This run uses the IHP SG13G2 PDK with a modified .lib file. The gates' delay, capacitance and power values were changed, so the results differ from those of the original IHP SG13G2. The other PDK files (.lef, .gds, wire RC) are unchanged.

[config.mk]
export PLATFORM = ihp-sg13g2
export DESIGN_NAME = instr_encoder
export DESIGN_NICKNAME = d
export VERILOG_FILES = /design/src/rtl/instr_encoder.sv
export SDC_FILE = /design/constraint.sdc
export NUM_CORES = 1
export LEC_CHECK = 0
export BUFFER_PORTS_ARGS = -buffer_cell sg13g2_buf_2
export CAP_MARGIN = 20
export CORE_ASPECT_RATIO = 0.6
export CORE_MARGIN = 24
export CORE_UTILIZATION = 24
export DETAILED_ROUTE_END_ITERATION = 12
export LIB_FILES = /design/modified/sg13g2_stdcell_typ_1p20V_25C.lib
export PLACE_DENSITY = 0.43
export SLEW_MARGIN = 20
export SYNTH_ARGS = -nofsm -noshare
export SYNTH_HDL_FRONTEND = slang
export SYNTH_SLANG_ARGS = --single-unit
[constraint.sdc]
create_clock -name clk_i -period 2.4 [get_ports clk_i]
set_clock_uncertainty 0.15 [all_clocks]
set_input_delay 0 -clock clk_i [delete_from_list [all_inputs] [get_ports clk_i]]
set_output_delay 0 -clock clk_i [all_outputs]
set_load 0.02 [all_outputs]
[src/rtl/instr_encoder.sv]
// instr_encoder: converts a symbolic RV32I instruction into its 32-bit machine
// word and writes it to instruction memory at sequential word addresses.
// Optional feature macro: ENC_RANGE_CHECK_EN (immediate range/alignment checks).
module instr_encoder #(
  parameter logic [31:0] BASE_ADDR = 32'h0000_0000,
  parameter int unsigned DEPTH     = 256
) (
  input  logic        clk_i,
  input  logic        rst_n_i,
  input  logic        req_valid_i,
  output logic        req_ready_o,
  input  logic [5:0]  op_i,
  input  logic [4:0]  rd_i,
  input  logic [4:0]  rs1_i,
  input  logic [4:0]  rs2_i,
  input  logic [31:0] imm_i,
  input  logic        clear_i,
  output logic        mem_wr_o,
  output logic [31:0] mem_addr_o,
  output logic [31:0] mem_wr_data_o,
  output logic        err_o,
  output logic [1:0]  err_code_o,
  output logic        full_o,
  output logic [15:0] count_o
);

  localparam logic [6:0]  OPC_LUI   = 7'b0110111;
  localparam logic [6:0]  OPC_AUIPC = 7'b0010111;
  localparam logic [6:0]  OPC_JAL   = 7'b1101111;
  localparam logic [6:0]  OPC_JALR  = 7'b1100111;
  localparam logic [6:0]  OPC_BR    = 7'b1100011;
  localparam logic [6:0]  OPC_LD    = 7'b0000011;
  localparam logic [6:0]  OPC_ST    = 7'b0100011;
  localparam logic [6:0]  OPC_IMM   = 7'b0010011;
  localparam logic [6:0]  OPC_OP    = 7'b0110011;
  localparam logic [15:0] DEPTH_W   = 16'(DEPTH);

  typedef enum logic [1:0] {S_IDLE, S_ENC, S_WR, S_FULL} state_t;

  state_t      state_q, state_d;
  logic [5:0]  op_q, op_d;
  logic [4:0]  rd_q, rd_d, rs1_q, rs1_d, rs2_q, rs2_d;
  logic [31:0] imm_q, imm_d;
  logic [31:0] addr_q, addr_d;
  logic [31:0] data_q, data_d;
  logic [15:0] count_q, count_d;
  logic [1:0]  err_code_q, err_code_d;
  logic        err_q, err_d;
  logic        clr_pend_q, clr_pend_d;

  logic [31:0] enc_word;
  logic [1:0]  enc_err;
  logic [2:0]  f3;
  logic [6:0]  f7;
  logic        rng_err;
  logic        fit_i, fit_b, fit_j, fit_sh, fit_u;
  logic        handshake, clear_eff;
  logic        unused_imm_hi;

  assign unused_imm_hi = ^imm_q[31:21];

`ifdef ENC_RANGE_CHECK_EN
  logic signed [31:0] imm_s;
  assign imm_s  = imm_q;
  assign fit_i  = (imm_s >= -32'sd2048) && (imm_s <= 32'sd2047);
  assign fit_b  = (imm_s >= -32'sd4096) && (imm_s <= 32'sd4094) && !imm_q[0];
  assign fit_j  = (imm_s >= -32'sd1048576) && (imm_s <= 32'sd1048574) && !imm_q[0];
  assign fit_sh = (imm_q[31:5] == '0);
  assign fit_u  = (imm_q[31:20] == '0);
`else
  assign fit_i  = 1'b1;
  assign fit_b  = 1'b1;
  assign fit_j  = 1'b1;
  assign fit_sh = 1'b1;
  assign fit_u  = 1'b1;
`endif

  assign handshake   = (state_q == S_IDLE) && req_valid_i && !clear_i;
  assign clear_eff   = clear_i || clr_pend_q;
  assign req_ready_o = (state_q == S_IDLE) && !clear_i;
  assign mem_wr_o    = (state_q == S_WR);
  assign full_o      = (state_q == S_FULL);
  assign err_o       = err_q;
  assign err_code_o  = err_code_q;
  assign mem_addr_o  = addr_q;
  assign mem_wr_data_o = data_q;
  assign count_o     = count_q;

  // Instruction word assembly and validity checks from the registered fields
  always_comb begin
    enc_word = '0;
    enc_err  = 2'b00;
    rng_err  = 1'b0;
    case (op_q)
      6'd5, 6'd11, 6'd16, 6'd24, 6'd29:        f3 = 3'd1;
      6'd12, 6'd17, 6'd19, 6'd30:              f3 = 3'd2;
      6'd20, 6'd31:                            f3 = 3'd3;
      6'd6, 6'd13, 6'd21, 6'd32:               f3 = 3'd4;
      6'd7, 6'd14, 6'd25, 6'd26, 6'd33, 6'd34: f3 = 3'd5;
      6'd8, 6'd22, 6'd35:                      f3 = 3'd6;
      6'd9, 6'd23, 6'd36:                      f3 = 3'd7;
      default:                                 f3 = 3'd0;
    endcase
    f7 = (op_q == 6'd26 || op_q == 6'd28 || op_q == 6'd34) ? 7'b0100000 : 7'b0000000;
    case (op_q) inside
      6'd0: begin
        enc_word = {imm_q[19:0], rd_q, OPC_LUI};
        rng_err  = !fit_u;
      end
      6'd1: begin
        enc_word = {imm_q[19:0], rd_q, OPC_AUIPC};
        rng_err  = !fit_u;
      end
      6'd2: begin
        enc_word = {imm_q[20], imm_q[10:1], imm_q[11], imm_q[19:12], rd_q, OPC_JAL};
        rng_err  = !fit_j;
      end
      6'd3: begin
        enc_word = {imm_q[11:0], rs1_q, 3'b000, rd_q, OPC_JALR};
        rng_err  = !fit_i;
      end
      [6'd4:6'd9]: begin
        enc_word = {imm_q[12], imm_q[10:5], rs2_q, rs1_q, f3, imm_q[4:1], imm_q[11], OPC_BR};
        rng_err  = !fit_b;
      end
      [6'd10:6'd14]: begin
        enc_word = {imm_q[11:0], rs1_q, f3, rd_q, OPC_LD};
        rng_err  = !fit_i;
      end
      [6'd15:6'd17]: begin
        enc_word = {imm_q[11:5], rs2_q, rs1_q, f3, imm_q[4:0], OPC_ST};
        rng_err  = !fit_i;
      end
      [6'd18:6'd23]: begin
        enc_word = {imm_q[11:0], rs1_q, f3, rd_q, OPC_IMM};
        rng_err  = !fit_i;
      end
      [6'd24:6'd26]: begin
        enc_word = {f7, imm_q[4:0], rs1_q, f3, rd_q, OPC_IMM};
        rng_err  = !fit_sh;
      end
      [6'd27:6'd36]: begin
        enc_word = {f7, rs2_q, rs1_q, f3, rd_q, OPC_OP};
      end
      default: enc_err = 2'b01;
    endcase
    if (enc_err == 2'b00 && rng_err) enc_err = 2'b10;
  end

  // Next-state logic of the accept/encode/write sequence
  always_comb begin
    state_d = state_q;
    case (state_q)
      S_IDLE: if (handshake) state_d = S_ENC;
      S_ENC:  state_d = (enc_err != 2'b00) ? S_IDLE : S_WR;
      S_WR: begin
        if (clear_eff)                         state_d = S_IDLE;
        else if (count_q + 16'd1 == DEPTH_W)   state_d = S_FULL;
        else                                   state_d = S_IDLE;
      end
      S_FULL: if (clear_i) state_d = S_IDLE;
      default: state_d = S_IDLE;
    endcase
  end

  // Datapath updates: field capture, result capture, address/count bookkeeping
  always_comb begin
    op_d       = op_q;
    rd_d       = rd_q;
    rs1_d      = rs1_q;
    rs2_d      = rs2_q;
    imm_d      = imm_q;
    addr_d     = addr_q;
    data_d     = data_q;
    count_d    = count_q;
    err_code_d = err_code_q;
    err_d      = 1'b0;
    clr_pend_d = clr_pend_q;
    case (state_q)
      S_IDLE: begin
        if (clear_i) begin
          addr_d  = BASE_ADDR;
          count_d = '0;
        end else if (handshake) begin
          op_d       = op_i;
          rd_d       = rd_i;
          rs1_d      = rs1_i;
          rs2_d      = rs2_i;
          imm_d      = imm_i;
          err_code_d = 2'b00;
          clr_pend_d = 1'b0;
        end
      end
      S_ENC: begin
        // A clear seen here is deferred until the write/error completes.
        clr_pend_d = clear_eff;
        err_code_d = enc_err;
        if (enc_err != 2'b00) begin
          err_d = 1'b1;
          if (clear_eff) begin
            addr_d     = BASE_ADDR;
            count_d    = '0;
            clr_pend_d = 1'b0;
          end
        end else begin
          data_d = enc_word;
        end
      end
      S_WR: begin
        if (clear_eff) begin
          addr_d     = BASE_ADDR;
          count_d    = '0;
          clr_pend_d = 1'b0;
        end else begin
          addr_d  = addr_q + 32'd4;
          count_d = count_q + 16'd1;
        end
      end
      S_FULL: begin
        if (clear_i) begin
          addr_d  = BASE_ADDR;
          count_d = '0;
        end
      end
      default: ;
    endcase
  end

  // State and datapath registers
  always_ff @(posedge clk_i or negedge rst_n_i) begin
    if (!rst_n_i) begin
      state_q    <= S_IDLE;
      op_q       <= '0;
      rd_q       <= '0;
      rs1_q      <= '0;
      rs2_q      <= '0;
      imm_q      <= '0;
      addr_q     <= BASE_ADDR;
      data_q     <= '0;
      count_q    <= '0;
      err_code_q <= 2'b00;
      err_q      <= 1'b0;
      clr_pend_q <= 1'b0;
    end else begin
      state_q    <= state_d;
      op_q       <= op_d;
      rd_q       <= rd_d;
      rs1_q      <= rs1_d;
      rs2_q      <= rs2_d;
      imm_q      <= imm_d;
      addr_q     <= addr_d;
      data_q     <= data_d;
      count_q    <= count_d;
      err_code_q <= err_code_d;
      err_q      <= err_d;
      clr_pend_q <= clr_pend_d;
    end
  end

endmodule

[ihp-sg13g2_excerpts/config.mk]
# From ihp-sg13g2/config.mk (excerpt)
# The design's config.mk overrides what is set with ?=.
export DONT_USE_CELLS += \
sg13g2_lgcp_1 \
sg13g2_sighold \
sg13g2_slgcp_1 \
sg13g2_dfrbp_2
export IO_PLACER_V ?= Metal2
export IO_PLACER_H ?= Metal3
export CORE_MARGIN ?= 17.5
export PLACE_DENSITY ?= 0.65
export MIN_ROUTING_LAYER    ?= Metal2
export MAX_ROUTING_LAYER    ?= Metal5
[ihp-sg13g2_excerpts/tech.lef]
# From ihp-sg13g2/lef/sg13g2_tech.lef (excerpt)
LAYER Metal1
  TYPE ROUTING ;
  DIRECTION HORIZONTAL ;
  PITCH 0.42 ;
  WIDTH 0.16 ;
END Metal1
LAYER Metal2
  TYPE ROUTING ;
  DIRECTION VERTICAL ;
  PITCH 0.48 ;
  WIDTH 0.20 ;
END Metal2
LAYER Metal3
  TYPE ROUTING ;
  DIRECTION HORIZONTAL ;
  PITCH 0.42 ;
  WIDTH 0.20 ;
END Metal3
LAYER Metal4
  TYPE ROUTING ;
  DIRECTION VERTICAL ;
  PITCH 0.48 ;
  WIDTH 0.20 ;
END Metal4
LAYER Metal5
  TYPE ROUTING ;
  DIRECTION HORIZONTAL ;
  PITCH 0.42 ;
  WIDTH 0.20 ;
END Metal5
# From ihp-sg13g2/lef/sg13g2_stdcell.lef (excerpt)
SITE CoreSite
  CLASS CORE ;
  SIZE 0.48 BY 3.78 ;
END CoreSite
[ihp-sg13g2_excerpts/setRC.tcl]
# From ihp-sg13g2/setRC.tcl (excerpt)
# kohm/um and pF/um, for estimates until the routed wires are extracted.
set_layer_rc -layer Metal2 -resistance 2.53519E-03 -capacitance 1.69121E-04
set_layer_rc -layer Metal3 -resistance 1.54329E-03 -capacitance 1.82832E-04
set_layer_rc -layer Metal4 -resistance 6.31424E-04 -capacitance 1.66454E-04
set_layer_rc -layer Metal5 -resistance 6.84051E-04 -capacitance 8.57431E-05
set_wire_rc -signal -resistance 2.07259E-03 -capacitance 1.73072E-04
set_wire_rc -clock -resistance 2.48603E-03 -capacitance 1.44812E-04
[ihp-sg13g2_excerpts/modified/cells.lib]
/* modified .lib: these are not the original PDK's values */
/* Excerpt of the modified library that the flow read. Cells: for some kinds of gate, the type with
   the most instances after synthesis of the first run. Some cells of the worst setup path after
   layout of the first run are included. Delay tables are given for some arcs of that path, cut to
   the rows and columns near its slews and loads. Where several tables fit an arc's edges, the
   slowest sets its delay; tables that set no delay on this path are left out. The other tables are
   samples, cut to their first index points. Other cells, attributes and tables are omitted. */
/* /design/modified/sg13g2_stdcell_typ_1p20V_25C.lib (modified) */
library (sg13g2_stdcell_typ_1p20V_25C) {
  delay_model : table_lookup;
  capacitive_load_unit (1,pf);
  leakage_power_unit : "1pW";
  time_unit : "1ns";
  voltage_unit : "1V";
  input_threshold_pct_fall : 50;
  input_threshold_pct_rise : 50;
  nom_voltage : 1.2;
  output_threshold_pct_fall : 50;
  output_threshold_pct_rise : 50;
  slew_lower_threshold_pct_fall : 20;
  slew_lower_threshold_pct_rise : 20;
  slew_upper_threshold_pct_fall : 80;
  slew_upper_threshold_pct_rise : 80;
  power_lut_template (POWER_7x7ds1) {
    variable_1 : input_transition_time;
    variable_2 : total_output_net_capacitance;
  }
  lu_table_template (TIMING_DELAY_7x7ds1) {
    variable_1 : input_net_transition;
    variable_2 : total_output_net_capacitance;
  }
  power_lut_template (passive_POWER_7x1ds1) {
    variable_1 : input_transition_time;
  }
  cell (sg13g2_a21oi_1) {
    area : 9.072;
    cell_leakage_power : 201.48;
    pin (Y) {
      direction : "output";
      function : "!((A1*A2)+B1)";
    }
    pin (A1) {
      direction : "input";
      capacitance : 0.0030742;
      rise_capacitance : 0.00304564;
      fall_capacitance : 0.00310276;
    }
    pin (A2) {
      direction : "input";
      capacitance : 0.00311048;
      rise_capacitance : 0.00315774;
      fall_capacitance : 0.00306322;
    }
    pin (B1) {
      direction : "input";
      capacitance : 0.00293586;
      rise_capacitance : 0.00300778;
      fall_capacitance : 0.00286395;
    }
  }
  cell (sg13g2_a221oi_1) {
    area : 14.5152;
    pin (Y) {
      direction : "output";
      function : "!((A1*A2)+(B1*B2)+C1)";
      timing () {
        related_pin : "B1";
        timing_sense : negative_unate;
        timing_type : combinational;
        when : "(A1 * !A2 * B2 * !C1)";
        cell_rise (TIMING_DELAY_7x7ds1) {
          index_1 ("0.0186, 0.0966");
          index_2 ("0.001, 0.0234");
          values ( \
            "0.104025, 0.322893", \
            "0.133094, 0.355286" \
          );
        }
      }
    }
    pin (A1) {
      direction : "input";
      capacitance : 0.00302588;
      rise_capacitance : 0.00300008;
      fall_capacitance : 0.00305169;
    }
    pin (A2) {
      direction : "input";
      capacitance : 0.00306252;
      rise_capacitance : 0.00311178;
      fall_capacitance : 0.00301327;
    }
    pin (B1) {
      direction : "input";
      capacitance : 0.00298302;
      rise_capacitance : 0.00297453;
      fall_capacitance : 0.00299151;
    }
    pin (B2) {
      direction : "input";
      capacitance : 0.003081;
      rise_capacitance : 0.00314695;
      fall_capacitance : 0.00301506;
    }
    pin (C1) {
      direction : "input";
      capacitance : 0.00291302;
      rise_capacitance : 0.00299204;
      fall_capacitance : 0.002834;
    }
  }
  cell (sg13g2_a22oi_1) {
    area : 10.8486;
    pin (Y) {
      direction : "output";
      function : "!((A1*A2)+(B1*B2))";
      timing () {
        related_pin : "B1";
        timing_sense : negative_unate;
        timing_type : combinational;
        when : "(A1 * !A2)";
        cell_rise (TIMING_DELAY_7x7ds1) {
          index_1 ("0.0966, 0.174");
          index_2 ("0.001, 0.0234, 0.039");
          values ( \
            "0.095477, 0.245497, 0.344121", \
            "0.118214, 0.283001, 0.38242" \
          );
        }
      }
    }
    pin (A1) {
      direction : "input";
      capacitance : 0.00316568;
      rise_capacitance : 0.00314218;
      fall_capacitance : 0.00318918;
    }
    pin (A2) {
      direction : "input";
      capacitance : 0.0031576;
      rise_capacitance : 0.00321;
      fall_capacitance : 0.00310522;
    }
    pin (B1) {
      direction : "input";
      capacitance : 0.00309863;
      rise_capacitance : 0.00323855;
      fall_capacitance : 0.00295871;
    }
    pin (B2) {
      direction : "input";
      capacitance : 0.0030757;
      rise_capacitance : 0.00314037;
      fall_capacitance : 0.00301104;
    }
  }
  cell (sg13g2_and2_1) {
    area : 9.072;
    cell_leakage_power : 205.039;
    pin (X) {
      direction : "output";
      function : "(A*B)";
      timing () {
        related_pin : "A";
        timing_sense : positive_unate;
        timing_type : combinational;
        cell_rise (TIMING_DELAY_7x7ds1) {
          index_1 ("0.0186, 0.0966, 0.174");
          index_2 ("0.001, 0.0234");
          values ( \
            "0.0550269, 0.112118", \
            "0.0817444, 0.139643", \
            "0.0992771, 0.157862" \
          );
        }
      }
    }
    pin (A) {
      direction : "input";
      capacitance : 0.00361044;
      rise_capacitance : 0.00361301;
      fall_capacitance : 0.00360785;
    }
    pin (B) {
      direction : "input";
      capacitance : 0.00360129;
      rise_capacitance : 0.00367709;
      fall_capacitance : 0.00352549;
    }
  }
  cell (sg13g2_buf_1) {
    area : 7.2576;
    cell_leakage_power : 136.793;
    pin (X) {
      direction : "output";
      function : "A";
      timing () {
        related_pin : "A";
        timing_sense : positive_unate;
        timing_type : combinational;
        cell_rise (TIMING_DELAY_7x7ds1) {
          index_1 ("0.0186, 0.0966, 0.174, 0.3294, 0.6408");
          index_2 ("0.0234, 0.039, 0.0648");
          values ( \
            "0.128, 0.176369, 0.256209", \
            "0.165643, 0.214091, 0.293806", \
            "0.189565, 0.237921, 0.31777", \
            "0.225001, 0.273266, 0.352755", \
            "0.276399, 0.32425, 0.403637" \
          );
        }
      }
    }
    pin (A) {
      direction : "input";
      capacitance : 0.00230866;
      rise_capacitance : 0.00233858;
      fall_capacitance : 0.00227873;
    }
  }
  cell (sg13g2_dfrbpq_1) {
    area : 48.9888;
    cell_leakage_power : 765.774;
    pin (Q) {
      direction : "output";
      function : "IQ";
      timing () {
        related_pin : "CLK";
        timing_sense : non_unate;
        timing_type : rising_edge;
        cell_rise (TIMING_DELAY_7x7ds1) {
          index_1 ("0.0186, 0.0966, 0.174");
          index_2 ("0.001, 0.0234");
          values ( \
            "0.181322, 0.257005", \
            "0.224904, 0.301254", \
            "0.25468, 0.33089" \
          );
        }
      }
    }
    pin (CLK) {
      direction : "input";
      capacitance : 0.00396064;
      rise_capacitance : 0.00424617;
      fall_capacitance : 0.00362752;
      internal_power () {
        rise_power (passive_POWER_7x1ds1) {
          index_1 ("0.0186, 0.0966");
          values ( \
            "0.00894791, 0.00863501" \
          );
        }
      }
    }
    pin (D) {
      direction : "input";
      capacitance : 0.00203006;
      rise_capacitance : 0.00201563;
      fall_capacitance : 0.0020445;
    }
    pin (RESET_B) {
      direction : "input";
      capacitance : 0.00727392;
      rise_capacitance : 0.00728812;
      fall_capacitance : 0.00726208;
    }
    ff (IQ,IQN) {
      clear : "RESET_B'";
      clocked_on : "CLK";
      next_state : "D";
    }
  }
  cell (sg13g2_inv_1) {
    area : 5.4432;
    cell_leakage_power : 70.5636;
    pin (Y) {
      direction : "output";
      function : "!(A)";
      timing () {
        related_pin : "A";
        timing_sense : negative_unate;
        timing_type : combinational;
        cell_rise (TIMING_DELAY_7x7ds1) {
          index_1 ("0.0186, 0.0966, 0.174");
          index_2 ("0.001, 0.0234");
          values ( \
            "0.0275567, 0.113762", \
            "0.0533768, 0.170688", \
            "0.0662755, 0.21578" \
          );
        }
      }
    }
    pin (A) {
      direction : "input";
      capacitance : 0.0026954;
      rise_capacitance : 0.00274405;
      fall_capacitance : 0.00264677;
    }
  }
  cell (sg13g2_mux2_1) {
    area : 18.144;
    cell_leakage_power : 403.996;
    pin (X) {
      direction : "output";
      function : "(!S*A0)+(S*A1)";
      timing () {
        related_pin : "A0";
        timing_sense : positive_unate;
        timing_type : combinational;
        cell_rise (TIMING_DELAY_7x7ds1) {
          index_1 ("0.0186, 0.0966");
          index_2 ("0.001, 0.0234, 0.039");
          values ( \
            "0.0598771, 0.1134, 0.147043", \
            "0.0867929, 0.140568, 0.174284" \
          );
        }
      }
      internal_power () {
        related_pin : "S";
        rise_power (POWER_7x7ds1) {
          index_1 ("0.0186, 0.0966, 0.174");
          index_2 ("0.001, 0.0234");
          values ( \
            "0.00862293, 0.0089845", \
            "0.00853616, 0.00887939", \
            "0.00850652, 0.00878249" \
          );
        }
      }
    }
    pin (A0) {
      direction : "input";
      capacitance : 0.00358691;
      rise_capacitance : 0.00364168;
      fall_capacitance : 0.00353212;
    }
    pin (A1) {
      direction : "input";
      capacitance : 0.00372115;
      rise_capacitance : 0.0037757;
      fall_capacitance : 0.00366659;
    }
    pin (S) {
      direction : "input";
      capacitance : 0.0065149;
      rise_capacitance : 0.0065746;
      fall_capacitance : 0.0064552;
    }
  }
  cell (sg13g2_nand2_1) {
    area : 7.2576;
    pin (Y) {
      direction : "output";
      function : "!(A*B)";
      timing () {
        related_pin : "A";
        timing_sense : negative_unate;
        timing_type : combinational;
        cell_fall (TIMING_DELAY_7x7ds1) {
          index_1 ("0.174, 0.3294");
          index_2 ("0.001, 0.0234");
          values ( \
            "0.0809004, 0.247474", \
            "0.102501, 0.316301" \
          );
        }
      }
    }
    pin (A) {
      direction : "input";
      capacitance : 0.00395372;
      rise_capacitance : 0.00401087;
      fall_capacitance : 0.00389658;
    }
    pin (B) {
      direction : "input";
      capacitance : 0.00408002;
      rise_capacitance : 0.00424156;
      fall_capacitance : 0.00391847;
    }
  }
  cell (sg13g2_nand3_1) {
    area : 9.072;
    cell_leakage_power : 94.1596;
    pin (Y) {
      direction : "output";
      function : "!(A*B*C)";
      internal_power () {
        related_pin : "C";
        rise_power (POWER_7x7ds1) {
          index_1 ("0.0186, 0.0966, 0.174");
          index_2 ("0.001, 0.0234");
          values ( \
            "0.00153672, 0.00154451", \
            "0.001398, 0.0014748", \
            "0.00143713, 0.00143794" \
          );
        }
      }
    }
    pin (A) {
      direction : "input";
      capacitance : 0.00394528;
      rise_capacitance : 0.00399456;
      fall_capacitance : 0.00389601;
    }
    pin (B) {
      direction : "input";
      capacitance : 0.004123;
      rise_capacitance : 0.00426743;
      fall_capacitance : 0.00397858;
    }
    pin (C) {
      direction : "input";
      capacitance : 0.00408146;
      rise_capacitance : 0.00424734;
      fall_capacitance : 0.00391558;
    }
  }
  cell (sg13g2_nor2_1) {
    area : 7.2576;
    cell_leakage_power : 119.41;
    pin (Y) {
      direction : "output";
      function : "!(A+B)";
      timing () {
        related_pin : "A";
        timing_sense : negative_unate;
        timing_type : combinational;
        cell_rise (TIMING_DELAY_7x7ds1) {
          index_1 ("0.0186, 0.0966");
          index_2 ("0.001, 0.0234, 0.039");
          values ( \
            "0.0423674, 0.174646, 0.265323", \
            "0.0662667, 0.20608, 0.297062" \
          );
        }
      }
    }
    pin (A) {
      direction : "input";
      capacitance : 0.0035576;
      rise_capacitance : 0.00352425;
      fall_capacitance : 0.00359094;
    }
    pin (B) {
      direction : "input";
      capacitance : 0.0034153;
      rise_capacitance : 0.00350154;
      fall_capacitance : 0.00332905;
    }
  }
  cell (sg13g2_o21ai_1) {
    area : 9.072;
    cell_leakage_power : 120.308;
    pin (Y) {
      direction : "output";
      function : "!((A1+A2)*B1)";
      timing () {
        related_pin : "A1";
        timing_sense : negative_unate;
        timing_type : combinational;
        cell_fall (TIMING_DELAY_7x7ds1) {
          index_1 ("0.0966, 0.174, 0.3294, 0.6408");
          index_2 ("0.001, 0.0234");
          values ( \
            "0.0915153, 0.220694", \
            "0.112357, 0.257873", \
            "0.139338, 0.318186", \
            "0.17199, 0.410573" \
          );
        }
      }
    }
    pin (A1) {
      direction : "input";
      capacitance : 0.00343898;
      rise_capacitance : 0.00353346;
      fall_capacitance : 0.0033445;
    }
    pin (A2) {
      direction : "input";
      capacitance : 0.00340741;
      rise_capacitance : 0.00359809;
      fall_capacitance : 0.00321673;
    }
    pin (B1) {
      direction : "input";
      capacitance : 0.00327382;
      rise_capacitance : 0.00336561;
      fall_capacitance : 0.00318203;
    }
  }
  cell (sg13g2_or3_1) {
    area : 12.7008;
    cell_leakage_power : 113.388;
    pin (X) {
      direction : "output";
      function : "(A+B+C)";
      timing () {
        related_pin : "A";
        timing_sense : positive_unate;
        timing_type : combinational;
        cell_rise (TIMING_DELAY_7x7ds1) {
          index_1 ("0.0186, 0.0966, 0.174");
          index_2 ("0.001, 0.0234, 0.039");
          values ( \
            "0.0768221, 0.157314, 0.209329", \
            "0.125476, 0.206438, 0.258405", \
            "0.158554, 0.240816, 0.292738" \
          );
        }
      }
    }
    pin (A) {
      direction : "input";
      capacitance : 0.00360598;
      rise_capacitance : 0.00362069;
      fall_capacitance : 0.00359129;
    }
    pin (B) {
      direction : "input";
      capacitance : 0.00351341;
      rise_capacitance : 0.00356449;
      fall_capacitance : 0.00346232;
    }
    pin (C) {
      direction : "input";
      capacitance : 0.00334028;
      rise_capacitance : 0.00347415;
      fall_capacitance : 0.00320642;
    }
  }
  cell (sg13g2_tielo) {
    area : 7.2576;
    cell_leakage_power : 49.1708;
    pin (L_LO) {
      direction : "output";
      function : "0";
    }
  }
  cell (sg13g2_xnor2_1) {
    area : 14.5152;
    cell_leakage_power : 239.563;
    pin (Y) {
      direction : "output";
      function : "!(A^B)";
      timing () {
        related_pin : "A";
        timing_sense : non_unate;
        timing_type : combinational;
        cell_rise (TIMING_DELAY_7x7ds1) {
          index_1 ("0.0186, 0.0966");
          index_2 ("0.001, 0.0234");
          values ( \
            "0.069627, 0.238611", \
            "0.10488, 0.279786" \
          );
        }
      }
    }
    pin (A) {
      direction : "input";
      capacitance : 0.00680237;
      rise_capacitance : 0.00684253;
      fall_capacitance : 0.00676221;
    }
    pin (B) {
      direction : "input";
      capacitance : 0.00615686;
      rise_capacitance : 0.00618263;
      fall_capacitance : 0.00613108;
    }
  }
}
The following results are with the modified .lib, not the original.
# After elaboration in Yosys (flattened, before gate mapping)
# Memory sizes are Yosys's and may differ from the RTL's.
# Index checks and enable logic that the tools add are counted.
# totals
elab_cells	118
ff_bits	128
rom_bits	192
inputBits	57
n_memories	1
output_inout_bits	86
# memory_table
memory	words	width	read_ports	rd_ports_with_merged_regs	write_ports	line_no	text
(name not given)	64	3	1	0	0	94	case (op_q)
# op_classes
add_sub_neg	2
reduce_logical	25
n_bitwise	2
n_mux	47
order_cmp	12
n_eq_ne	17
# op_table
operator	n
$mux 32	12
$pmux 32 s3	1
$mux 16	4
$mux 31	2
$pmux 16 s3	1
$add 32x3->32 const B	1
$mux 2	12
$ge 6x5->1 const B	3
$le 6x5->1 const B	3
$add 16x1->16 const B	1
$eq 16x9->1 const B	1
$eq 6x2->1 const B	2
$eq 6x5->1 const B	2
$ge 6x4->1 const B	2
$le 6x4->1 const B	2
$mux 1	11
$ne 2x2->1 const B	5
$logic_and 1x1->1	9
$reduce_and 3->1	3
$pmux 2 s4	1
$eq 6x1->1 const B	1
$eq 6x6->1 const B	1
$ge 6x3->1 const B	1
$le 6x6->1 const B	1
other kinds (16)	23

# Depth between registers and ports, before layout
# Gate-level depths: netlist of the first run.
# depth
word_depth	15
ltp_mapped	9
ltp_nobuf	5

# Least setup slack after synthesis of the first run
# OpenSTA, ideal clock, no wires.
# synth_path
path_type	register -> register
from	reg addr_q[2] (netlist: mem_addr_o[2])
to	reg addr_q[31] (netlist: mem_addr_o[31])
stages_incl_launch_ff	8
slack_ns	0.653
synth_period_minus_slack_ns	1.747
t_arrival_ns	1.451
cell_sequence	dfrbpq_1 -> buf_8 -> nand4_1 -> nor4_2 -> buf_4 -> nand3_1 -> or4_1 -> nand3_1
# synth_via
elab_chain_cells	3
# synth_rtl
element	line_no	text
start, declared	44	logic [31:0] addr_q, addr_d;
start signal, assigned	251	addr_q <= addr_d;
$add 32x3->32	215	addr_d = addr_q + 32'd4;
$mux 32	210	if (clear_eff) begin
$pmux 32 s3	179	case (state_q)
# Every way passes these cells.
# A chain may end at the register's enable or synchronous reset.

# Final worst setup path of the first run
# layout_path
from	reg op_q[4]
to	reg data_q[21] (netlist: mem_wr_data_o[21])
# layout_via
elab_chain_cells	15
# layout_rtl
element	line_no	text
start, declared	41	logic [5:0] op_q, op_d;
start signal, assigned	246	op_q <= op_d;
$ge 6x5->1 (no line) / $le 6x6->1 (equally long branches)	--	
$logic_and 1x1->1 (no line)	--	
$mux 1 (5 in series)	105	case (op_q) inside
$mux 2 (5 in series)	105	
$reduce_bool 2->1	198	if (enc_err != 2'b00) begin
$not 1->1 (no line)	--	
$reduce_and 2->1 (no line)	--	
end signal, assigned	252	data_q <= data_d;
end, declared	45	logic [31:0] data_q, data_d;
# Parallel ways exist; a longest one is shown, timed or not.

# Use of the excerpt's cells after synthesis of the first run
# synth_cell_usage
cell_type	n	total_area_um2
dfrbpq_1	124	6074.6
nand3_1	80	725.8
o21ai_1	79	716.7
mux2_1	51	925.3
a21oi_1	43	390.1
nand2_1	38	275.8
nor2_1	37	268.5
buf_1	36	261.3
inv_1	32	174.2
a22oi_1	25	271.2
a221oi_1	14	203.2
and2_1	12	108.9
or3_1	4	50.8
xnor2_1	2	29.0
tielo	1	7.3
types not in the excerpt (19)	151	1745.5
all cells	729	12228.1

# Worst setup path after layout of the first run, arc by arc
# Extracted parasitics: loads include the wires, and delays are computed at the effective capacitance, not at the whole load.
# layout_path_start
path_type	register -> register
launch_clk_at_ns	0.3236
# layout_arcs
cell_type	arc	edges	wire_delay_in_ns	in_slew_ns	load_cap_pF	cell_delay_ns
dfrbpq_1	CLK to Q	rise to rise	0.0000	0.0242	0.0152	0.2324
buf_1	A to X	rise to rise	0.0001	0.0812	0.0265	0.1677
buf_1	A to X	rise to rise	0.0004	0.1268	0.0305	0.1968
buf_1	A to X	rise to rise	0.0003	0.1446	0.0535	0.2729
nand2_1	A to Y	rise to fall	0.0008	0.2467	0.0039	0.1155
a221oi_1	B1 to Y	fall to rise	0.0000	0.0864	0.0163	0.2803
buf_1	A to X	rise to rise	0.0003	0.2846	0.0626	0.3341
o21ai_1	A1 to Y	rise to fall	0.0029	0.2880	0.0069	0.1768
a22oi_1	B1 to Y	fall to rise	0.0001	0.1104	0.0027	0.1113
# layout_path_end
t_arrival_ns	2.2163
required_ns	2.4208
slack_ns	0.2045

The following results are with the modified .lib, not the original.
==> results of run 1 <==
## what timing repair did
| item | in CTS | in global routing |
|---|---|---|
| endpoints found under the setup margin | 0 | 0 |
| hold endpoints to repair | 56 | 0 |
| hold buffers | 45 | 0 |
## critical path, stage by stage, from the launching register on
cell      delay, ps
dfrbpq_1        230
buf_1           170
buf_1           200
buf_1           270
nand2_1         120
a221oi_1        280
buf_1           330
o21ai_1         180
a22oi_1         110
## logic make-up (layout without fill, tap and decap cells)
group,count (synthesis),in the layout,synth area share
buffers and inverters,104,376,0.0734
DFF,124,124,0.497
xor gates and xnor gates,4,4,0.00475
AOI/OAI and AO/OA,179,179,0.148
other,1,3,0.000594
muxes,51,51,0.0757
and+or+nand+nor,266,266,0.201
## how the worst min path moves through the flow
stage	startpoint	to	slack, ps	depth (start not counted)
after global routing	req_valid_i	rd_q[4]	50	4
after global placement	rs2_i[4]	rs2_q[4]	40	2
after detailed placement	op_i[0]	op_q[0]	40	2
final	req_valid_i	state_q[0]	20	4
after CTS	req_valid_i	state_q[0]	8	4
after floorplan	rst_n_i	clr_pend_q	-40	0
## sequential cells by signal, summed over array words and instances (netlist names)
name / count
rs1_q: 5
imm_q: 21
mem_addr_o: 30
mem_wr_data_o: 31
err_code_o: 1
rd_q: 5
rs2_q: 5
state_q: 2
op_q: 6
err_o: 1
clr_pend_q: 1
count_o: 16
## area by class of cell
type / count / area [sq um]
flip-flops and latches: 124 / 6070
multi-input cells: 500 / 5250
clock buffers: 53 / 2280
tie cells: 3 / 21.8
inverters: 32 / 174
repair buffers: 291 / 2840
fillers: 3199 / 32900
## power groups by stage
stage | sequential (uW) | combinational [uW] | clock, uW
after detailed placement | 3060 | 1620 | 0
after global placement | 3060 | 1630 | 0
after CTS | 3050 | 1680 | 4300
after floorplan | 3080 | 907 | 0
after global routing | 3090 | 1820 | 4410
final | 3040 | 1670 | 4260
## metrics by stage
step                std cells  total power [uW]  setup WS [ps]   util  hold WS (ps)
floorplan                 731              3980            653      -         -37.5
global placement          905              4700            371  0.275          37.1
detailed placement        905              4680            310  0.275          38.2
CTS                      1003              9030            299  0.336          7.75
global route             1003              9330           58.8  0.336          54.4
finish                   1003              8960            204  0.336          17.3
## routing by layer
metal | GRT usage | vias to the layer above | share of wire
Metal1 | - | 3245 | -
Metal2 | 0.123 | 2921 | 0.47
Metal3 | 0.112 | 55 | 0.52
Metal4 | 0.000461 | 0 | 0.011
Metal5 | 0 | - | 0
## Yosys cell counts, types with 3 or more instances
| cell type | instances | area [sq um] |
|---|---|---|
| dfrbpq_1 | 124 | 6070 |
| nand3_1 | 80 | 726 |
| o21ai_1 | 79 | 717 |
| mux2_1 | 51 | 925 |
| a21oi_1 | 43 | 390 |
| nand2_1 | 38 | 276 |
| nor2_1 | 37 | 269 |
| buf_1 | 36 | 261 |
| inv_1 | 32 | 174 |
| a22oi_1 | 25 | 271 |
| nor3_1 | 25 | 227 |
| buf_2 | 20 | 181 |
| a21o_1 | 18 | 229 |
| nand4_1 | 15 | 163 |
| a221oi_1 | 14 | 203 |
| buf_4 | 13 | 189 |
| and2_1 | 12 | 109 |
| nor2b_1 | 12 | 109 |
| nand2b_1 | 9 | 81.6 |
| nor4_1 | 9 | 98.0 |
| and4_1 | 6 | 87.1 |
| and3_1 | 4 | 50.8 |
| or2_1 | 4 | 36.3 |
| or3_1 | 4 | 50.8 |
| nand3b_1 | 3 | 38.1 |
| nor4_2 | 3 | 65.3 |
==> run metrics, run 1 <==
vias=between 6000 and 7000; Via density=just over 6; Max Cap Violations=0; Clock Sinks=124; Seq/Total Area, Yosys=0.497; Setup CP Type=register to register; end of the critical path=mem_wr_data_o[21]; reg-to-reg slack, setup=200 ps; post-synthesis instance total=between 700 and 800; element type at the critical path start=register; Worst-Margin Slew=~480 ps; Clk pwr share=0.475; Yosys warnings=1; post-CTS resize count=0; Nets=1058; Power Dens Cells=about 540 nW/um^2; Core Rows=45; Port Buf Inserts=128; prevailing post-synth register cell=dfrbpq_1; starting utilization of the core area=0.247; Internal Power=about 6500 uW; Lkg Pwr=1.98 uW; max-fanout violation count=1; DR DRC count=0; pin count of the biggest net entering global routing=17; post-synthesis cell type count=34; Area after DPL=roughly 14000 sq um; status=finished with violations; min Tclk post-route=2200 ps; final wirelength=roughly 34000 microns; chip height=approximately 220 microns; Skew-Pair Late Insertion Delay=between 300 and 400 ps; CORE AREA=49600 sq um; combinational share of power=0.186; Bufs on Longest Clock Path=3; CTS tree=done; Metal4 Wirelength=between 300 and 400 microns; vias in the first global route=6819; initial antenna violation count=0; Placer Congestion=0.484; launch point of the worst path=op_q[4]; I/O pin count=about 140; hpwl dp=around 26000 microns; period utilization=0.915; die area=between 70000 and 80000 sq um; RSZ-0062 raised after global routing=no; total global-route track usage=0.0587; # Taps=0; CP required=between 2000 and 2500 ps; Worst Hold Class=input port to register; Area growth syn-to-layout=36.1%; first-pass GRT wire length=about 50000 microns; failing checks=max-fanout violations; Worst R2R Path Depth=8; GRT Residual Overflow=0; Final Hold Fails=0; Max Clock Freq=455 MHz; Final Instance Area=around 17000 sq um; H-Tree Depth=5; Worst slew margin=0.808; Metal2 WL=16000 microns; setup violators final=0; crit end category=register; diodes inserted=0; most frequent cells in the layout=141 x buf_2, 124 x dfrbpq_1, 99 x buf_1; Clk pin slew, worst setup/hold paths=approximately 30 ps; share of cells above drive strength 1=0.206; setup TNS=0 ps; drt wl/cell=roughly 34 microns; post-route ant nets=0; switching power=approximately 2400 uW; Peak VDD IR=4.95 mV; Slew Viols, Final=0; synthesized area per cell=16.8 sq um; R2R Path Start=op_q[4]; most common cell after layout, fill and taps aside=buf_2; Synth Register Bits=roughly 120; capturing point of the worst reg2reg path=mem_wr_data_o[21]; critical-path maximum fanout=8; synthesized area=12200 sq um; Pre-antenna DRT Iters=4; part of the power in registers=0.339; Num CTS Buffers=49; Critical Path AT=approximately 2200 ps; root buffer cell=buf_16; switch share=0.270; # Post-CTS Setup Buffers=0; Iteration-0 DRC Markers=between 200 and 300; Metal3 Wirelength=roughly 18000 microns; die width=339 microns
No activity file was read; power rests on OpenSTA's default activity.
==> inputs of run 2 (changes only) <==
- BUFFER_PORTS_ARGS: -buffer_cell sg13g2_buf_2 -> -buffer_cell sg13g2_buf_4
The following results are with the modified .lib, not the original.
==> run 2 against run 1 <==
  * The flow still finishes with violations (max-fanout violations)
  * Total power is 1.1% higher
  * Critical path depth stayed put
  * Worst hold slack better by 100 ps
  * Clock-buffer cell count stayed put
  * Via count is 0.68% lower
  * Wire length is 0.46% lower
  * Critical endpoint is now clr_pend_q
==> run metrics, run 2 (synthesis gave the netlist of run 1 again) <==
element type at the critical path start=register; Fillers=3154 (-1.4%); RSZ-0062 raised after global routing=no; status=finished with violations; Port Buf Inserts=128 (unchanged); Via density=6.14 (-1.1%); Worst-Margin Slew=452 ps (-28.3 ps); worst hold stages=3 (-1); max-fanout violation count=1 (unchanged); Worst Min Path Start=op_i[1]; crit end category=register; Iteration-0 DRC Markers=272 (+2.3%); min Tclk post-route=2100 ps (-93.2 ps); # Taps=0 (unchanged); critical-path maximum fanout=8 (unchanged); Lkg Pwr=1.97 uW (-0.55%); GR peak layer=Metal2; Bufs on Longest Clock Path=3 (unchanged); most frequent cells in the layout=132 x buf_4, 124 x dfrbpq_1, 109 x buf_1; first-pass GRT wire length=50900 microns (+1.5%); hpwl dp=26800 microns (+1.3%); placed insts=906 (+0.11%); Placer Congestion=0.485 (about the same); Metal3 Use GR=0.115 (+0.00348); Hold Slack=119 ps (+102 ps); root buffer cell=buf_16; DR DRC count=0 (unchanged); Power Dens Cells=523 nW/um^2 (-2.9%); failing checks=max-fanout violations; Worst Hold Class=input port to register; share of cells above drive strength 1=0.199 (-0.00777); initial antenna violation count=0 (unchanged); pin count of the biggest net entering global routing=17 (unchanged); Worst R2R Path Depth=8 (unchanged); Critical Path AT=2140 ps (-80 ps); switch share=0.266 (-0.00441); setup TNS=0 ps (unchanged); total global-route track usage=0.0597 (+0.00100); switching power=2410 uW (-0.51%); part of the power in registers=0.337 (-0.002); Final Hold Fails=0 (unchanged); storage element area=6070 sq um (unchanged); most common cell after layout, fill and taps aside=buf_4; period utilization=0.876 (-0.0388); Worst slew margin=0.820 (+0.0113); diodes inserted=0 (unchanged); launch point of the worst path=op_q[1]; Metal4 Wirelength=65 microns (-82%); Max Cap Violations=0 (unchanged); Core Rows=45 (unchanged); setup violators final=0 (unchanged); Metal2 WL=16000 microns (+0.33%); worst path cell trace=or2_1 > a221oi_1 > buf_2 > buf_1 > buf_1 > nand2_1 > o21ai_1 > dlygate4sd3_1; Internal Power=6660 uW (+1.8%); CP max stage cell=dlygate4sd3_1; Peak VDD IR=6.31 mV (+28%); chip height=223 microns (unchanged); Max Clock Freq=476 MHz (+4.4%); Nets=1062 (+0.38%); Metal3 Wirelength=17600 microns (+0.50%); vias in the first global route=6932 (+1.7%); drt wl/cell=33.5 microns (-0.85%); CORE AREA=49600 sq um (unchanged); die area=75600 sq um (unchanged); CP Depth=8 (unchanged); Setup CP Type=register to register; Skew-Pair Late Insertion Delay=340 ps (about the same); GRT Residual Overflow=0 (unchanged); Clk pwr share=0.467 (-0.008); I/O pin count=143 (unchanged); Non-Filler Instances=1007 (+0.40%); CP max stage delay=420 ps (+90 ps); die width=339 microns (unchanged); Metal2 global-route usage=0.124 (+0.000518); Crit path buffers/inverters=4 (unchanged); CP required=2440 ps (+20 ps); Metal4 usage=0 (-0.000461); max FFs per register=31 (unchanged); post-CTS resize count=0 (unchanged); Slew Viols, Final=0 (unchanged); footprint of the multi-input gates=5250 sq um (unchanged); Clk pin slew, worst setup/hold paths=20 ps (about the same); CTS tree=done; Clock Sinks=124 (unchanged); starting utilization of the core area=0.247 (unchanged); Pre-antenna DRT Iters=4 (unchanged); vias=6179 (-0.68%); combinational share of power=0.196 (+0.010); post-route ant nets=0 (unchanged); final wirelength=33700 microns (-0.46%); Area growth syn-to-layout=41.8%; most frequent CP cell=buf_1; Num CTS Buffers=49 (unchanged); Crit path max-delay family=buffers and inverters; H-Tree Depth=5 (unchanged); R2R Path Start=op_q[1]
[run 2: cell count changes in the layout (fill, tap and decap cells not counted)]
cell,delta
buf_2,-131
buf_4,+124
buf_1,+10
dlygate4sd3_1,+1
[run 2: worst paths after layout]
check | endpoint | slack, ps
worst max register to register | clr_pend_q | 300
worst min register to register | rs1_q[4] | 180
min in group asynchronous | rs2_q[3] | 370
worst min-delay path | op_q[1] | 120
worst max-delay path | clr_pend_q | 300
max in group asynchronous | imm_q[11] | 1170
[run 2: layout make-up]
class | instances | share of cell area
inverter | 32 | 0.0100
multi-input combinational | 500 | 0.303
sequential | 124 | 0.350
timing repair buffer | 295 | 0.204
tie | 3 | 0.00126
clock buffer | 53 | 0.132
[run 2: per-stage QoR]
stage | instance area, sq um | setup slack, ps | utilization | total power, uW
after floorplan | 12200 | 653 | - | 3980
after global placement | 14300 | 268 | 0.288 | 4830
after detailed placement | 14300 | 275 | 0.288 | 4820
after CTS | 17300 | 131 | 0.350 | 9140
after global routing | 17300 | 127 | 0.350 | 9450
final | 17300 | 298 | 0.350 | 9070
[run 2: power by group through the flow]
stage	Combinational [uW]	Sequential, uW	Clock [uW]
2_1_floorplan	907	3080	0
3_3_place_gp	1750	3080	0
3_5_place_dp	1740	3080	0
4_1_cts	1800	3070	4280
5_1_grt	1950	3100	4390
6_report	1780	3050	4240
[run 2: metal layers]
metal,part of all wire,vias to the layer above
Metal1,-,3255
Metal2,0.48,2894
Metal3,0.52,30
Metal4,0.0019,0
Metal5,0,-
[run 2: timing repair]
item                                   CTS  global route
endpoints found under the hold margin   59             0
setup buffers                            0             2
hold buffers                            46             0
setup endpoints to repair                0             1
[run 2: worst min-delay path, stage by stage]
cell	delay [ps]
dlygate4sd3_1	400
buf_4	90
mux2_1	80
==> inputs of run 3 (changes only) <==
- BUFFER_PORTS_ARGS: -buffer_cell sg13g2_buf_4 -> default
- CAP_MARGIN: 20 -> default
- CORE_UTILIZATION: 24 -> 42
- DONT_BUFFER_PORTS: default -> 1
- PLACE_DENSITY: 0.43 -> 0.6
The following results are with the modified .lib, not the original.
==> run 3 against run 2 <==
  * The flow finishes with violations (negative hold slack, max-fanout violations)
  * Worst hold slack worse by 540 ps
  * Non-clock buffer count down 113
  * First-iteration DRC count up 48%
  * Critical path depth down 1
  * Clock-buffer cell count unchanged
  * Setup slack worse by 150 ps
  * Die area down 36%
  * Critical path type unchanged
  * Largest power group is now sequential cells
==> run metrics, run 3 (synthesis gave the netlist of run 1 again) <==
status=finished with violations; failing checks=negative hold slack, max-fanout violations; hold buffers post-CTS=88 (+91%); first-pass GRT wire length=47000 microns (-7.5%); Hold Slack=-425 ps (-544 ps); Clk pin slew, worst setup/hold paths=30 ps (about the same); root buffer cell=buf_8; final worst slack=146 ps (-152 ps); final core occ=0.539 (+0.189); Setup CP Type=register to register; most common cell after layout, fill and taps aside=dfrbpq_1; # Post-CTS Setup Buffers=0 (unchanged); Lkg Pwr=0.908 uW (-54%); max FFs per register=31 (unchanged); pin count of the biggest net entering global routing=125 (+108); I/O pin count=143 (unchanged); CORE AREA=28300 sq um (-43%); starting utilization of the core area=0.433 (+0.186); Non-Filler Instances=894 (-11%); chip height=180 microns (-19%); Power Dens Cells=507 nW/um^2 (-3.0%); overall power=7720 uW (-15%); Fillers=1507 (-52%); Core Rows=34 (-24%); Final Hold Fails=124 (+124); vias=6131 (-0.78%); Setup Slack @ Placement=355 ps (+80.3 ps); critical-path maximum fanout=8 (unchanged); Max Clock Freq=444 MHz (-6.7%); Skew-Pair Late Insertion Delay=420 ps (+80 ps); Max Cap Violations=0 (unchanged); post-route ant nets=0 (unchanged); Peak VDD IR=7.01 mV (+11%); Worst slew margin=0.815 (-0.00469); hpwl dp=21900 microns (-18%); # Taps=0 (unchanged); post-CTS resize count=0 (unchanged); total global-route track usage=0.0837 (+0.0240); H-Tree Depth=5 (unchanged); Pre-antenna DRT Iters=5 (+1); min Tclk post-route=2250 ps (+152 ps); Port Buf Inserts=0 (-100%); Nets=949 (-11%); initial antenna violation count=0 (unchanged); Slew Viols, Final=0 (unchanged); setup violators final=0 (unchanged); CP required=2530 ps (+90 ps); Worst Hold Class=input port to asynchronous set/reset pin; CTS tree=done; drt wl/cell=34.1 microns (+1.7%); RSZ-0062 raised after global routing=no; GRT Residual Overflow=0 (unchanged); Critical Path AT=2380 ps (+240 ps); Num CTS Buffers=49 (unchanged); setup TNS=0 ps (unchanged); period utilization=0.939 (+0.0633); share of cells above drive strength 1=0.0783 (-0.120); final wirelength=30500 microns (-9.7%); diodes inserted=0 (unchanged); Via density=6.86 (+12%); Area growth syn-to-layout=24.5%; die area=48300 sq um (-36%); Placer Congestion=0.509 (+5.0%); max-fanout violation count=1 (unchanged); Iteration-0 DRC Markers=403 (+48%); Clock Sinks=124 (unchanged); most frequent cells in the layout=124 x dfrbpq_1, 88 x dlygate4sd3_1, 84 x buf_1; Worst-Margin Slew=464 ps (+11.8 ps); placed insts=753 (-17%); crit end category=register; vias in the first global route=6289 (-9.3%); element type at the critical path start=register; DR DRC count=0 (unchanged); Bufs on Longest Clock Path=3 (unchanged); die width=268 microns (-21%)
run 3: changes by cell type in the layout (fill, tap and decap cells not counted), sizes merged:
| cell | previous run | this run |
|---|---|---|
| dlygate4sd3 | 46 | 88 |
| buf | 302 | 147 |
run 3: worst paths after layout:
| check | startpoint | end | slack (ps) | cells after the start |
|---|---|---|---|---|
| setup / recovery | state_q[0] | clr_pend_q | 150 | 7 |
| hold / removal | rst_n_i | rd_q[3] | -420 | 0 |
| setup reg to reg | state_q[0] | clr_pend_q | 150 | 7 |
| hold reg to reg | rs1_q[1] | mem_wr_data_o[16] | 210 | 2 |
| max in group asynchronous | rst_n_i | imm_q[6] | 2390 | 0 |
| min in group clk_i | clear_i | req_ready_o | 30 | 2 |
run 3: metal layers:
metal   track usage  wire length [microns]  part of all wire
Metal4      0.00282                    987             0.032
Metal3        0.141                  14400              0.47
Metal2        0.196                  15100              0.50
Metal5            0                     17           0.00056
run 3: power breakdown:
| part | switching, uW | internal [uW] |
|---|---|---|
| Sequential | 457 | 2770 |
| Combinational | 767 | 677 |
| Clock | 924 | 2120 |
| Total | 2150 | 5570 |
run 3: per-stage QoR:
step	hold WS (ps)	cell area (sq um)
after floorplan	-37.5	12200
after global placement	-32.1	12200
after detailed placement	-32.2	12200
after CTS	-348	15200
after global routing	-333	15200
final	-425	15200
run 3: worst max-delay path, cell delays in order (launching register included):
cell and delay [ps]:
dfrbpq_1 300, nand2b_1 290, a221oi_1 260, buf_2 250, buf_1 260, nand2_1 120
o21ai_1 60, dlygate4sd3_1 430
run 3: final cells by class:
cell class	count	area (sq um)	area share
clock buffers	53	1560	0.103
inverters	32	174	0.0114
multi-input cells	500	5250	0.345
flip-flops and latches	124	6070	0.399
tie cells	3	21.8	0.00143
repair buffers	182	2140	0.140
